===== config.mk =====
export PLATFORM = ihp-sg13g2
export DESIGN_NAME = matrix_stream_loader
export DESIGN_NICKNAME = d
export VERILOG_FILES = /design/src/rtl/matrix_pkg.sv /design/src/rtl/matrix_addr_gen.sv /design/src/rtl/matrix_stream_loader.sv
export SDC_FILE = /design/constraint.sdc
export NUM_CORES = 1
export LEC_CHECK = 0
export BUFFER_PORTS_ARGS = -buffer_cell sg13g2_buf_2
export CAP_MARGIN = 20
export CORE_ASPECT_RATIO = 2
export CORE_MARGIN = 20
export CORE_UTILIZATION = 40
export CTS_CLUSTER_SIZE = 5
export DETAILED_ROUTE_END_ITERATION = 8
export GPL_ROUTABILITY_DRIVEN = 1
export RECOVER_POWER = 100
export SLEW_MARGIN = 20
export SYNTH_ARGS = -nofsm -noshare
export SYNTH_HDL_FRONTEND = slang
export SYNTH_HIERARCHICAL = 1
export SYNTH_SLANG_ARGS = --single-unit

===== constraint.sdc =====
create_clock -name clk -period 4 [get_ports clk]
set_input_delay 0.6 -clock clk [delete_from_list [all_inputs] [get_ports clk]]
set_output_delay 0.6 -clock clk [all_outputs]
set_load 0.1 [all_outputs]

===== src/rtl/matrix_pkg.sv =====
// Shared types for matrix_stream_loader: FSM states, matrix shape codes,
// buffer selects, response codes and the tile shape helper.
package matrix_pkg;

    localparam int DIM_W = 16;

    typedef enum logic [2:0] {
        ST_IDLE,
        ST_CFG_TYPE,
        ST_CFG_MUL,
        ST_CFG_ADD,
        ST_LOAD_A,
        ST_LOAD_B,
        ST_LOAD_C,
        ST_RESP
    } state_e;

    typedef enum logic [1:0] {
        MT_M8N32   = 2'd0,
        MT_M16N16  = 2'd1,
        MT_M32N8   = 2'd2,
        MT_ILLEGAL = 2'd3
    } mtype_e;

    localparam logic [1:0] SEL_A = 2'd0;
    localparam logic [1:0] SEL_B = 2'd1;
    localparam logic [1:0] SEL_C = 2'd2;

    localparam logic [1:0] RESP_OKAY   = 2'b00;
    localparam logic [1:0] RESP_SLVERR = 2'b10;

    typedef struct packed {
        logic [DIM_W-1:0] m;
        logic [DIM_W-1:0] n;
    } shape_t;

    // M grows and N shrinks with the type code so M*N stays constant.
    function automatic shape_t tile_shape(input mtype_e t, input int base);
        shape_t s;
        s.m = DIM_W'(base << t);
        s.n = DIM_W'((4 * base) >> t);
        return s;
    endfunction

endpackage


===== src/rtl/matrix_addr_gen.sv =====
// matrix_addr_gen: blk/row/col element counters and buffer address for one operand tile.
// Latency: address and last flag are combinational from the counters; counters step on advance.
// Backpressure: counters hold whenever advance is low; clear has priority over advance.
module matrix_addr_gen
    import matrix_pkg::*;
#(
    parameter int NUM_BLK = 4,
    parameter int ADDR_W  = 11
) (
    input  logic              clk,
    input  logic              rstn,
    input  logic              clear,
    input  logic              advance,
    input  logic              col_major,
    input  logic [DIM_W-1:0]  rows,
    input  logic [DIM_W-1:0]  cols,
    output logic [ADDR_W-1:0] addr,
    output logic              last
);

    localparam int BLK_W = (NUM_BLK > 1) ? $clog2(NUM_BLK) : 1;

    logic [BLK_W-1:0] blk;
    logic [DIM_W-1:0] row;
    logic [DIM_W-1:0] col;
    logic             col_last;
    logic             row_last;
    logic             blk_last;
    logic [DIM_W-1:0] tile_sz;
    logic [DIM_W-1:0] offset;

    assign col_last = (col == cols - 1'b1);
    assign row_last = (row == rows - 1'b1);
    assign blk_last = (blk == BLK_W'(NUM_BLK - 1));
    assign last     = blk_last && row_last && col_last;

    always_ff @(posedge clk or negedge rstn) begin
        if (!rstn) begin
            blk <= '0;
            row <= '0;
            col <= '0;
        end else if (clear) begin
            blk <= '0;
            row <= '0;
            col <= '0;
        end else if (advance) begin
            if (col_last) begin
                col <= '0;
                if (row_last) begin
                    row <= '0;
                    blk <= blk_last ? '0 : blk + 1'b1;
                end else begin
                    row <= row + 1'b1;
                end
            end else begin
                col <= col + 1'b1;
            end
        end
    end

    // Stream order is always row-major; col_major only changes where the element lands.
    assign tile_sz = rows * cols;
    assign offset  = col_major ? (col * rows + row) : (row * cols + col);
    assign addr    = ADDR_W'(DIM_W'(blk) * tile_sz + offset);

endmodule


===== src/rtl/matrix_stream_loader.sv =====
// matrix_stream_loader: parses a 3-beat header then writes the A/B/C tiles into the operand buffer.
// Latency: accepted beat -> buf_we/addr/data one cycle later; done one cycle after the response handshake.
// Backpressure: s_wready high only in CFG/LOAD states, s_wvalid gaps stall; RESP holds until s_bready.
// Build option: MATRIX_LOADER_TRANSPOSE_B_EN stores B column-major within each block.
module matrix_stream_loader
    import matrix_pkg::*;
#(
    parameter int  DATA_W  = 32,
    parameter int  BASE    = 8,
    parameter int  K_DIM   = 16,
    parameter int  NUM_BLK = 4,
    localparam int ADDR_W  = $clog2(NUM_BLK * 4 * BASE * K_DIM)
) (
    input  logic              clk,
    input  logic              rstn,
    input  logic              start,
    output logic              busy,
    output logic              done,
    input  logic [DATA_W-1:0] s_wdata,
    input  logic              s_wvalid,
    output logic              s_wready,
    output logic [1:0]        s_bresp,
    output logic              s_bvalid,
    input  logic              s_bready,
    output logic [1:0]        mat_type,
    output logic [5:0]        mul_prec,
    output logic [5:0]        add_prec,
    output logic              buf_we,
    output logic [1:0]        buf_sel,
    output logic [ADDR_W-1:0] buf_addr,
    output logic [DATA_W-1:0] buf_wdata
);

`ifdef MATRIX_LOADER_TRANSPOSE_B_EN
    localparam logic TRANSPOSE_B = 1'b1;
`else
    localparam logic TRANSPOSE_B = 1'b0;
`endif

    state_e            state;
    state_e            state_nxt;
    shape_t            shape;
    logic              accept;
    logic              in_load;
    logic              last_beat;
    logic              col_major;
    logic [1:0]        cur_sel;
    logic [DIM_W-1:0]  rows;
    logic [DIM_W-1:0]  cols;
    logic [ADDR_W-1:0] gen_addr;

    assign shape   = tile_shape(mtype_e'(mat_type), BASE);
    assign accept  = s_wvalid && s_wready;
    assign in_load = (state == ST_LOAD_A) || (state == ST_LOAD_B) || (state == ST_LOAD_C);

    always_comb begin
        rows      = shape.m;
        cols      = DIM_W'(K_DIM);
        cur_sel   = SEL_A;
        col_major = 1'b0;
        case (state)
            ST_LOAD_B: begin
                rows      = DIM_W'(K_DIM);
                cols      = shape.n;
                cur_sel   = SEL_B;
                col_major = TRANSPOSE_B;
            end
            ST_LOAD_C: begin
                rows    = shape.m;
                cols    = shape.n;
                cur_sel = SEL_C;
            end
            default: ;
        endcase
    end

    matrix_addr_gen #(
        .NUM_BLK (NUM_BLK),
        .ADDR_W  (ADDR_W)
    ) u_addr_gen (
        .clk       (clk),
        .rstn      (rstn),
        .clear     ((state == ST_IDLE) && start),
        .advance   (accept && in_load),
        .col_major (col_major),
        .rows      (rows),
        .cols      (cols),
        .addr      (gen_addr),
        .last      (last_beat)
    );

    always_ff @(posedge clk or negedge rstn) begin
        if (!rstn) begin
            state <= ST_IDLE;
        end else begin
            state <= state_nxt;
        end
    end

    always_comb begin
        state_nxt = state;
        s_wready  = 1'b0;
        s_bvalid  = 1'b0;
        busy      = (state != ST_IDLE);
        case (state)
            ST_IDLE: begin
                if (start) begin
                    state_nxt = ST_CFG_TYPE;
                end
            end
            ST_CFG_TYPE: begin
                s_wready = 1'b1;
                if (accept) begin
                    state_nxt = (mtype_e'(s_wdata[1:0]) == MT_ILLEGAL) ? ST_RESP : ST_CFG_MUL;
                end
            end
            ST_CFG_MUL: begin
                s_wready = 1'b1;
                if (accept) begin
                    state_nxt = ST_CFG_ADD;
                end
            end
            ST_CFG_ADD: begin
                s_wready = 1'b1;
                if (accept) begin
                    state_nxt = ST_LOAD_A;
                end
            end
            ST_LOAD_A: begin
                s_wready = 1'b1;
                if (accept && last_beat) begin
                    state_nxt = ST_LOAD_B;
                end
            end
            ST_LOAD_B: begin
                s_wready = 1'b1;
                if (accept && last_beat) begin
                    state_nxt = ST_LOAD_C;
                end
            end
            ST_LOAD_C: begin
                s_wready = 1'b1;
                if (accept && last_beat) begin
                    state_nxt = ST_RESP;
                end
            end
            ST_RESP: begin
                s_bvalid = 1'b1;
                if (s_bready) begin
                    state_nxt = ST_IDLE;
                end
            end
            default: state_nxt = ST_IDLE;
        endcase
    end

    // Config registers deliberately survive start; only a new header beat overwrites them.
    always_ff @(posedge clk or negedge rstn) begin
        if (!rstn) begin
            mat_type  <= '0;
            mul_prec  <= '0;
            add_prec  <= '0;
            s_bresp   <= RESP_OKAY;
            done      <= 1'b0;
            buf_we    <= 1'b0;
            buf_sel   <= '0;
            buf_addr  <= '0;
            buf_wdata <= '0;
        end else begin
            done   <= (state == ST_RESP) && s_bready;
            buf_we <= accept && in_load;
            if (accept && (state == ST_CFG_TYPE)) begin
                mat_type <= s_wdata[1:0];
                s_bresp  <= (mtype_e'(s_wdata[1:0]) == MT_ILLEGAL) ? RESP_SLVERR : RESP_OKAY;
            end
            if (accept && (state == ST_CFG_MUL)) begin
                mul_prec <= s_wdata[5:0];
            end
            if (accept && (state == ST_CFG_ADD)) begin
                add_prec <= s_wdata[5:0];
            end
            if (accept && in_load) begin
                buf_sel   <= cur_sel;
                buf_addr  <= gen_addr;
                buf_wdata <= s_wdata;
            end
        end
    end

endmodule


==> results.cfg, run 1 <==
[floorplan]
io_pins = 103
coreArea_um2 = 66700
tap_cells = 0
die_h_um = 408
die-area_um2 = 91400
rows = 96
dieWidth_um = 224
start_util_pct = 40.6

[routing]
avgViaCountPerCell = 6.52
top_layer = Metal5
drt-initial-drc-count = 1175
dr_wl_metal3_um = 21000
drtAntennaViolNets = 0
routedWlPerCell_um = 26.7
remaining_drc_errors = 0
route.metal4.wl_um = 5510
finalWirelength_um = 61600
vias = 15000
wirelength_metal2_um = 35000
dr.pass1.iters = 5

[grt]
gr-total-overflow = 0
antenna_found_initial = 1
grt_pass1_wl_um = 93300
grt_max_degree = 58
grt.total_usage_pct = 8.69
grt_pass1_vias = 13500

[hold_path]
hold_path_class = flip-flop to flip-flop

[final_layout]
final_common_cell = xnor2_1
finalNetCount = 2328
nFillCells = 4360
instances_no_fill = 2302
syn_to_final_growth_pct = 2.50
regArea_um2 = 4850
n_antenna_cell = 0
multi_input_area_um2 = 19300
drive_above_1_share_pct = 4.78
final_cell_mix = xnor2_1, nand2_1, buf_1, o21ai_1, nor2_1
utilization_pct = 41.6

[synthesis]
synth-seq-cells = 99
synth_cell_types = 42
synthCells = 2199
ys.flop_type = dfrbpq_1
yosysSeqAreaShare_pct = 17.9
netlist_area_um2 = 27100
synth_area_per_cell_um2 = 12.3
yosysWarningCount = 4

[worst_setup_path]
cpMaxStageDelayCell = xor2_1
cp_data_required_time_ns = 4.10
critical_path_arrival_ns = 3.81
endpoint_kind = flip-flop
cp-start-kind = flip-flop
critPathMaxFanout = 8
cpPeakStageDelay_ns = 0.25
crit_type = flip-flop to flip-flop
path_common_cell = xnor2_1

[placed_design]
place_congestion = 0.560
hpwl_um = 49700
io_buffers = 101
place_inst = 2228

[sta]
setup_viol_count_final = 0
skew_ns = 0.0289
relSlewSlack_pct = 80.3
drv_slew = 0
post-route-min-period_ns = 3.71
tightest_slew_ns = 0.494
drv_fanout = 1
final-hold-violation-count = 0
period_share_pct = 92.8
max_freq_mhz = 269

[cts]
root_buffer = buf_16
clkLatencyLatePin_ns = 0.24
htreeDepth = 4
clk_pin_slew_ns = 0.03
cts_tree = built
cts_hold_buf = 0
clockBufferDepth = 2
cts-buffers-inserted = 17
cts_num_sinks = 99

[power_and_ir_drop]
power.leakage_nw = 2520
p_per_area_nw_per_um2 = 380
irDropWorstVdd_mv = 11.7

[outcome]
violations = max-fanout violations
status = complete, but fails checks

[flow_run]
maxCapViolations = 0
worst max-delay path: cells and delay by family, from the launching register on:
| kind | cells | cell delay (ns) |
|---|---|---|
| buffers and inverters | 3 | 0.33 |
| XOR/XNOR | 10 | 1.58 |
| AND/OR/NAND/NOR | 4 | 0.43 |
| AO/OA/AOI/OAI | 6 | 0.69 |
| multiplexers | 2 | 0.32 |
| flip-flops | 1 | 0.23 |
area by class of cell:
class | instances | share of cell area, %
multi-input cells | 1794 | 69.4
flip-flops and latches | 99 | 17.5
repair buffers | 281 | 7.84
clock buffers | 17 | 2.78
tie cells | 43 | 1.12
inverters | 55 | 1.10
clock inverters | 13 | 0.255
worst paths after layout:
path / from / slack (ns) / to / cells past startpoint
setup / recovery: state[1]$_DFFE_PN0P_ / 0.29 / buf_addr[10]$_DFFE_PN0P_ / 25
hold / removal: buf_addr[4]$_DFFE_PN0P_ / 0.31 / buf_addr[4]$_DFFE_PN0P_ / 1
setup reg to reg: state[1]$_DFFE_PN0P_ / 0.29 / buf_addr[10]$_DFFE_PN0P_ / 25
hold reg to reg: buf_addr[4]$_DFFE_PN0P_ / 0.31 / buf_addr[4]$_DFFE_PN0P_ / 1
max in group asynchronous: rstn / 2.24 / u_addr_gen/col[8]$_DFFE_PN0P_ / 5
min in group asynchronous: rstn / 0.79 / u_addr_gen/col[2]$_DFFE_PN0P_ / 1
report_power, final:
| part | total [mW] | internal [mW] | switching [mW] |
|---|---|---|---|
| registers | 2.02 | 1.86 | 0.168 |
| clock network | 0.962 | 0.623 | 0.337 |
| logic | 7.57 | 2.79 | 4.78 |
| total | 10.6 | 5.27 | 5.28 |
synthesized netlist by cell type (all sizes together), types with 16 or more instances:
library cell  count  area share (%)
o21ai           172             5.8
inv              55             1.1
buf             250             9.8
nor4             21            0.92
nand4            32             1.3
nand3            62             2.1
nand2           309             8.3
and2             64             2.1
nand2b           44             1.5
nor2b            46             1.6
a22oi            51             2.0
mux2             92             6.2
nor3             49             1.6
dfrbpq           99              18
nor2            153             4.2
xnor2           307              16
a21o             43             2.0
a221oi           26             1.4
or2              41             1.4
xor2             98             5.2
a21oi           128             4.3
and3             16            0.75
routing by layer:
metal   track usage, %  vias to the layer above
Metal2            25.3                     6852
Metal4            1.13                        2
Metal3            10.3                      663
Metal1               -                     7493
Metal5               0                        -
registers in the layout (all words and copies together) (netlist names):
signal          flops
u_addr_gen/row     16
mat_type            2
add_prec            6
u_addr_gen/blk      2
done                1
buf_addr           11
buf_we              1
buf_sel             2
u_addr_gen/col     16
mul_prec            6
buf_wdata          32
state               3
s_bresp             1
logic make-up after synthesis:
kind of cell           count (synthesis)  share of synthesized area [%]
AND/OR/NAND/NOR                      877                           27.7
other                                  1                         0.0268
XOR/XNOR                             405                           21.7
AO/OA/AOI/OAI                        420                           15.5
buffers and inverters                305                           11.0
flip-flops                            99                           17.9
multiplexers                          92                           6.19
timing repair:
item | CTS | global route
resized for setup | 1 | 20
pin swaps | 2 | 33
setup endpoints to repair | 2 | 3
setup buffers | 2 | 42
endpoints found under the hold margin | 0 | 0
metrics by stage:
step	setup slack, ns	area (um2)	power, mW	hold WS [ns]	TNS [ns]
6_report	0.289	27800	10.6	0.312	0
4_1_cts	0.000601	27500	10.2	0.317	0
2_1_floorplan	0.300	27400	8.08	0.284	0
3_5_place_dp	-0.0805	26700	9.23	0.307	-0.143
5_1_grt	-0.0209	27800	11.3	0.325	-0.0296
3_3_place_gp	0.0464	26700	9.10	0.309	0
Note: power is estimated with default switching activity, not from simulation.
==> run 2, diff against run 1 <==
--- a/config.mk
+++ b/config.mk
@@ -8,7 +8,6 @@
 export BUFFER_PORTS_ARGS = -buffer_cell sg13g2_buf_2
 export CAP_MARGIN = 20
 export CORE_ASPECT_RATIO = 2
-export CORE_MARGIN = 20
 export CORE_UTILIZATION = 40
 export CTS_CLUSTER_SIZE = 5
 export DETAILED_ROUTE_END_ITERATION = 8
==> results.cfg, run 2 (synthesis gave the netlist of run 1 again) <==
[outcome]
status = complete, but fails checks
violations = max-fanout violations

[routing]
drt-initial-drc-count = 1239
drtAntennaViolNets = 0
remaining_drc_errors = 0
avgViaCountPerCell = 6.56
finalWirelength_um = 62000
routedWlPerCell_um = 26.8
vias = 15200
dr.pass1.iters = 5

[worst_setup_path]
critical_path_arrival_ns = 3.89
cp_data_required_time_ns = 4.10
cp-start-kind = flip-flop
endpoint_kind = flip-flop
path_buf_inv = 6
critPathMaxFanout = 7
cp_top_family = XOR/XNOR gates
cpPeakStageDelay_ns = 0.21
crit_type = flip-flop to flip-flop
cpMaxStageDelayCell = xor2_1
rrSetupSlack_ns = 0.21

[final_layout]
finalNetCount = 2343
n_antenna_cell = 0
final_area_um2 = 28000
nFillCells = 4386
instances_no_fill = 2317
drive_above_1_share_pct = 5.18
final_cell_mix = xnor2_1, nand2_1, buf_1, o21ai_1, nor2_1
top_register = buf_wdata
final_common_cell = xnor2_1
largest_reg_flops = 32
syn_to_final_growth_pct = 3.21
largestRegisters = buf_wdata x32, u_addr_gen/col x16, u_addr_gen/row x16
multi_input_area_um2 = 19300
regArea_um2 = 4850

[power_and_ir_drop]
sw_frac_of_total_pct = 49.9
seqPwrFrac_pct = 19.0
p_per_area_nw_per_um2 = 384
power_frac_clock_pct = 9.0
comb_power_share_pct = 72.0
power.leakage_nw = 2550
p_int_mw = 5.38
irDropWorstVdd_mv = 25.8
switchingPower_mw = 5.35

[sta]
final-hold-violation-count = 0
drv_slew = 0
skew_ns = 0.00455
drv_fanout = 1
setup_viol_count_final = 0
setup_slack_ns = 0.213
max_freq_mhz = 264
tightest_slew_ns = 0.494
period_share_pct = 94.7
post-route-min-period_ns = 3.79
whs_ns = 0.309
relSlewSlack_pct = 80.3

[cts]
cts_num_sinks = 99
cts_hold_buf = 0
cts-buffers-inserted = 17
clkLatencyLatePin_ns = 0.22
cts_tree = built
root_buffer = buf_16
clk_pin_slew_ns = 0.03
htreeDepth = 4
clockBufferDepth = 2

[floorplan]
dieWidth_um = 219
io_pins = 103
die_h_um = 403
start_util_pct = 40.3
rows = 97
coreArea_um2 = 67200
die-area_um2 = 88300
tap_cells = 0

[grt]
grt_pass1_vias = 13600
grt_max_degree = 58
antenna_found_initial = 0
grt.total_usage_pct = 9.09
grt_pass1_wl_um = 93600
gr-total-overflow = 0

[flow_run]
maxCapViolations = 0

[placed_design]
io_buffers = 101
place_ws_ns = -0.193
place_area_um2 = 26800
place_inst = 2241
place_congestion = 0.549
hpwl_um = 50100

[hold_path]
hold_path_class = flip-flop to flip-flop
-- run 2: cell count changes in the layout (fill, tap and decap cells not counted), sizes merged --
cell / before / now
buf: 298 / 313
-- run 2: what timing repair did --
action,CTS,global route
pin swaps,2,40
endpoints found under the setup margin,11,15
setup buffers,4,42
resized for setup,1,26
hold endpoints to repair,0,0
-- run 2: worst reg2reg max path, delay by kind of cell (launching register included) --
family,cells,stage delay (ns)
mux,2,0.27
xor+xnor,7,1.07
simple gates,6,0.63
compound gates,8,0.89
flops,1,0.20
buf+inv,6,0.62
-- run 2: metal layers --
layer   wire length [um]  part of all wire, %  track usage [%]
Metal3             20500                   33             10.5
Metal2             35500                   57             26.8
Metal5                 5               0.0081                0
Metal4              5970                  9.6             1.04
-- run 2: final timing paths --
path / start / end / cells after the start
max in group asynchronous: rstn / state[1]$_DFFE_PN0P_ / 4
hold reg to reg: u_addr_gen/row[15]$_DFFE_PN0P_ / u_addr_gen/row[15]$_DFFE_PN0P_ / 1
setup / recovery: state[1]$_DFFE_PN0P_ / buf_addr[10]$_DFFE_PN0P_ / 29
setup reg to reg: state[1]$_DFFE_PN0P_ / buf_addr[10]$_DFFE_PN0P_ / 29
min in group asynchronous: rstn / mul_prec[0]$_DFFE_PN0P_ / 1
hold / removal: u_addr_gen/row[15]$_DFFE_PN0P_ / u_addr_gen/row[15]$_DFFE_PN0P_ / 1
-- run 2: stage by stage --
step                util [%]  total power, mW  TNS [ns]
floorplan                  -             8.08         0
global placement        39.9             9.15    -0.117
detailed placement      39.9             9.30    -0.342
CTS                     41.2             10.3         0
global route            41.6             11.5    -0.139
finish                  41.6             10.7         0
-- run 2: power by group through the flow --
stage / sequential [mW] / clock (mW) / combinational [mW]
floorplan: 2.98 / 0 / 5.10
global placement: 2.05 / 0 / 7.11
detailed placement: 2.04 / 0 / 7.25
CTS: 2.04 / 0.985 / 7.29
global route: 2.08 / 1.02 / 8.36
finish: 2.04 / 0.966 / 7.73
-- run 2: area by class of cell --
cell class                 instances  area share (%)
clock buffer                      17            2.76
clock inverter                    13           0.253
inverter                          55            1.09
multi-input combinational       1794            69.1
sequential                        99            17.3
tie                               43            1.12
timing repair buffer             296            8.30
==> run 3, diff against run 2 <==
--- a/config.mk
+++ b/config.mk
@@ -7,11 +7,14 @@
 export LEC_CHECK = 0
 export BUFFER_PORTS_ARGS = -buffer_cell sg13g2_buf_2
 export CAP_MARGIN = 20
+export CELL_PAD_IN_SITES_DETAIL_PLACEMENT = 2
+export CELL_PAD_IN_SITES_GLOBAL_PLACEMENT = 2
 export CORE_ASPECT_RATIO = 2
 export CORE_UTILIZATION = 40
 export CTS_CLUSTER_SIZE = 5
 export DETAILED_ROUTE_END_ITERATION = 8
 export GPL_ROUTABILITY_DRIVEN = 1
+export PLACE_DENSITY_LB_ADDON = 0.1
 export RECOVER_POWER = 100
 export SLEW_MARGIN = 20
 export SYNTH_ARGS = -nofsm -noshare
==> results.cfg, run 3 (synthesis gave the netlist of run 1 again) <==
[worst_setup_path]
endpoint_kind = flip-flop
r2r-end = buf_addr[10]$_DFFE_PN0P_
crit_type = flip-flop to flip-flop
ff2ff_path_depth = 27
rrSetupSlack_ns = 0.07
critical_path_arrival_ns = 4.05
cp_data_required_time_ns = 4.12
critPathMaxFanout = 6
cp-start-kind = flip-flop
r2r_start = state[1]$_DFFE_PN0P_

[hold_path]
min_path_cells = 1
hold_path_class = flip-flop to flip-flop
whs_endpoint = u_addr_gen/row[15]$_DFFE_PN0P_
holdCritStartpoint = u_addr_gen/row[15]$_DFFE_PN0P_

[floorplan]
coreArea_um2 = 67200
die-area_um2 = 88300
dieWidth_um = 219
rows = 97
tap_cells = 0
start_util_pct = 40.3
io_pins = 103
die_h_um = 403

[final_layout]
top_register = buf_wdata
largestRegisters = buf_wdata x32, u_addr_gen/col x16, u_addr_gen/row x16
largest_reg_flops = 32
finalNetCount = 2382
instances_no_fill = 2356
utilization_pct = 42.2
drive_above_1_share_pct = 6.28
syn_to_final_growth_pct = 4.77
final_area_um2 = 28400
final_common_cell = xnor2_1
final_cell_mix = xnor2_1, nand2_1, buf_1, o21ai_1, nor2_1
n_antenna_cell = 0

[routing]
drtAntennaViolNets = 0
avgViaCountPerCell = 6.48
finalWirelength_um = 75200
drt-initial-drc-count = 915
dr.pass1.iters = 5
vias = 15300
routedWlPerCell_um = 31.9
remaining_drc_errors = 0

[power_and_ir_drop]
power_mw = 11.3
irDropWorstVdd_mv = 7.09
power.leakage_nw = 2470
p_per_area_nw_per_um2 = 397

[placed_design]
place_inst = 2260
place_area_um2 = 26900
place_ws_ns = -0.256
io_buffers = 101
hpwl_um = 61000
place_congestion = 0.547

[grt]
grt.total_usage_pct = 11.1
grt_pass1_wl_um = 112000
grt_max_degree = 58
gr-total-overflow = 0
grt_pass1_vias = 15000
antenna_found_initial = 0

[sta]
setup_slack_ns = 0.0677
tightest_slew_ns = 0.673
rsz0062_at_grt = true
skew_ns = 0.0182
setup_viol_count_final = 0
max_freq_mhz = 254
drv_fanout = 1
fin_setup_tns_ns = 0
final-hold-violation-count = 0
relSlewSlack_pct = 73.2
post-route-min-period_ns = 3.93
period_share_pct = 98.3
whs_ns = 0.308
drv_slew = 0

[cts]
htreeDepth = 4
clk_pin_slew_ns = 0.03
clkLatencyLatePin_ns = 0.24
root_buffer = buf_16
cts_num_sinks = 99
cts_tree = built
cts-buffers-inserted = 17
clockBufferDepth = 2

[outcome]
status = complete, but fails checks
violations = max-fanout violations

[flow_run]
maxCapViolations = 0
-- run 3: changes by cell type in the layout (fill, tap and decap cells not counted), moves of 2 or more --
cell and change:
buf_2 +12, a21oi_1 -4, buf_8 +4, nand2_2 +3, nor2_2 +2, nor2_1 -2, nand2_1 -3, buf_1 +24
nor3_1 -2, inv_2 +2, inv_1 -2, nor3_2 +2, a21oi_2 +4
-- run 3: worst max path at each step --
stage / from / end / slack, ns
final: state[1]$_DFFE_PN0P_ / buf_addr[10]$_DFFE_PN0P_ / 0.07
after global routing: state[1]$_DFFE_PN0P_ / buf_addr[10]$_DFFE_PN0P_ / -0.17
after CTS: state[1]$_DFFE_PN0P_ / buf_addr[10]$_DFFE_PN0P_ / -0.0008
after detailed placement: state[1]$_DFFE_PN0P_ / buf_addr[10]$_DFFE_PN0P_ / -0.26
after global placement: state[0]$_DFFE_PN0P_ / buf_addr[10]$_DFFE_PN0P_ / -0.06
after floorplan: mat_type[1]$_DFFE_PN0P_ / buf_addr[9]$_DFFE_PN0P_ / 0.30
-- run 3: layout make-up --
class / count / area [um2]
tie cells: 43 / 312
clock inverters: 13 / 70.8
fillers: 4824 / 38800
repair buffers: 335 / 2690
multi-input cells: 1794 / 19400
clock buffers: 17 / 771
flip-flops and latches: 99 / 4850
inverters: 55 / 308
-- run 3: what timing repair did --
action,CTS,global route
setup endpoints to repair,2,30
pin swaps,12,59
gates cloned,0,0
gates resized for setup,4,49
hold endpoints to repair,0,0
hold buffers,0,0
setup buffers,15,51
-- run 3: critical path: stages, from the launching register on --
cell	delay [ns]
dfrbpq_2	0.20
inv_1	0.06
nor2_2	0.04
o21ai_1	0.23
nand2b_2	0.18
buf_8	0.09
buf_2	0.12
buf_8	0.10
a22oi_1	0.07
o21ai_1	0.20
xnor2_1	0.13
xnor2_1	0.13
xor2_1	0.18
xnor2_1	0.13
xnor2_1	0.19
buf_1	0.13
xor2_1	0.11
xnor2_1	0.12
xnor2_1	0.14
xnor2_1	0.26
nor2_2	0.11
a21oi_2	0.16
nor2_1	0.11
a21o_2	0.16
a221oi_1	0.16
a221oi_1	0.08
xnor2_1	0.12
mux2_1	0.12
-- run 3: where the power goes --
part	internal [mW]	total, mW	switching [mW]
Clock	0.624	0.974	0.348
Sequential	1.86	2.03	0.176
Combinational	3.08	8.26	5.19
-- run 3: routing by layer --
layer / GRT usage, % / vias up / routed length (um)
Metal5: 0 / - / 27
Metal4: 0.587 / 6 / 3900
Metal3: 12.4 / 391 / 24300
Metal2: 33.7 / 7261 / 47000
Metal1: - / 7600 / -
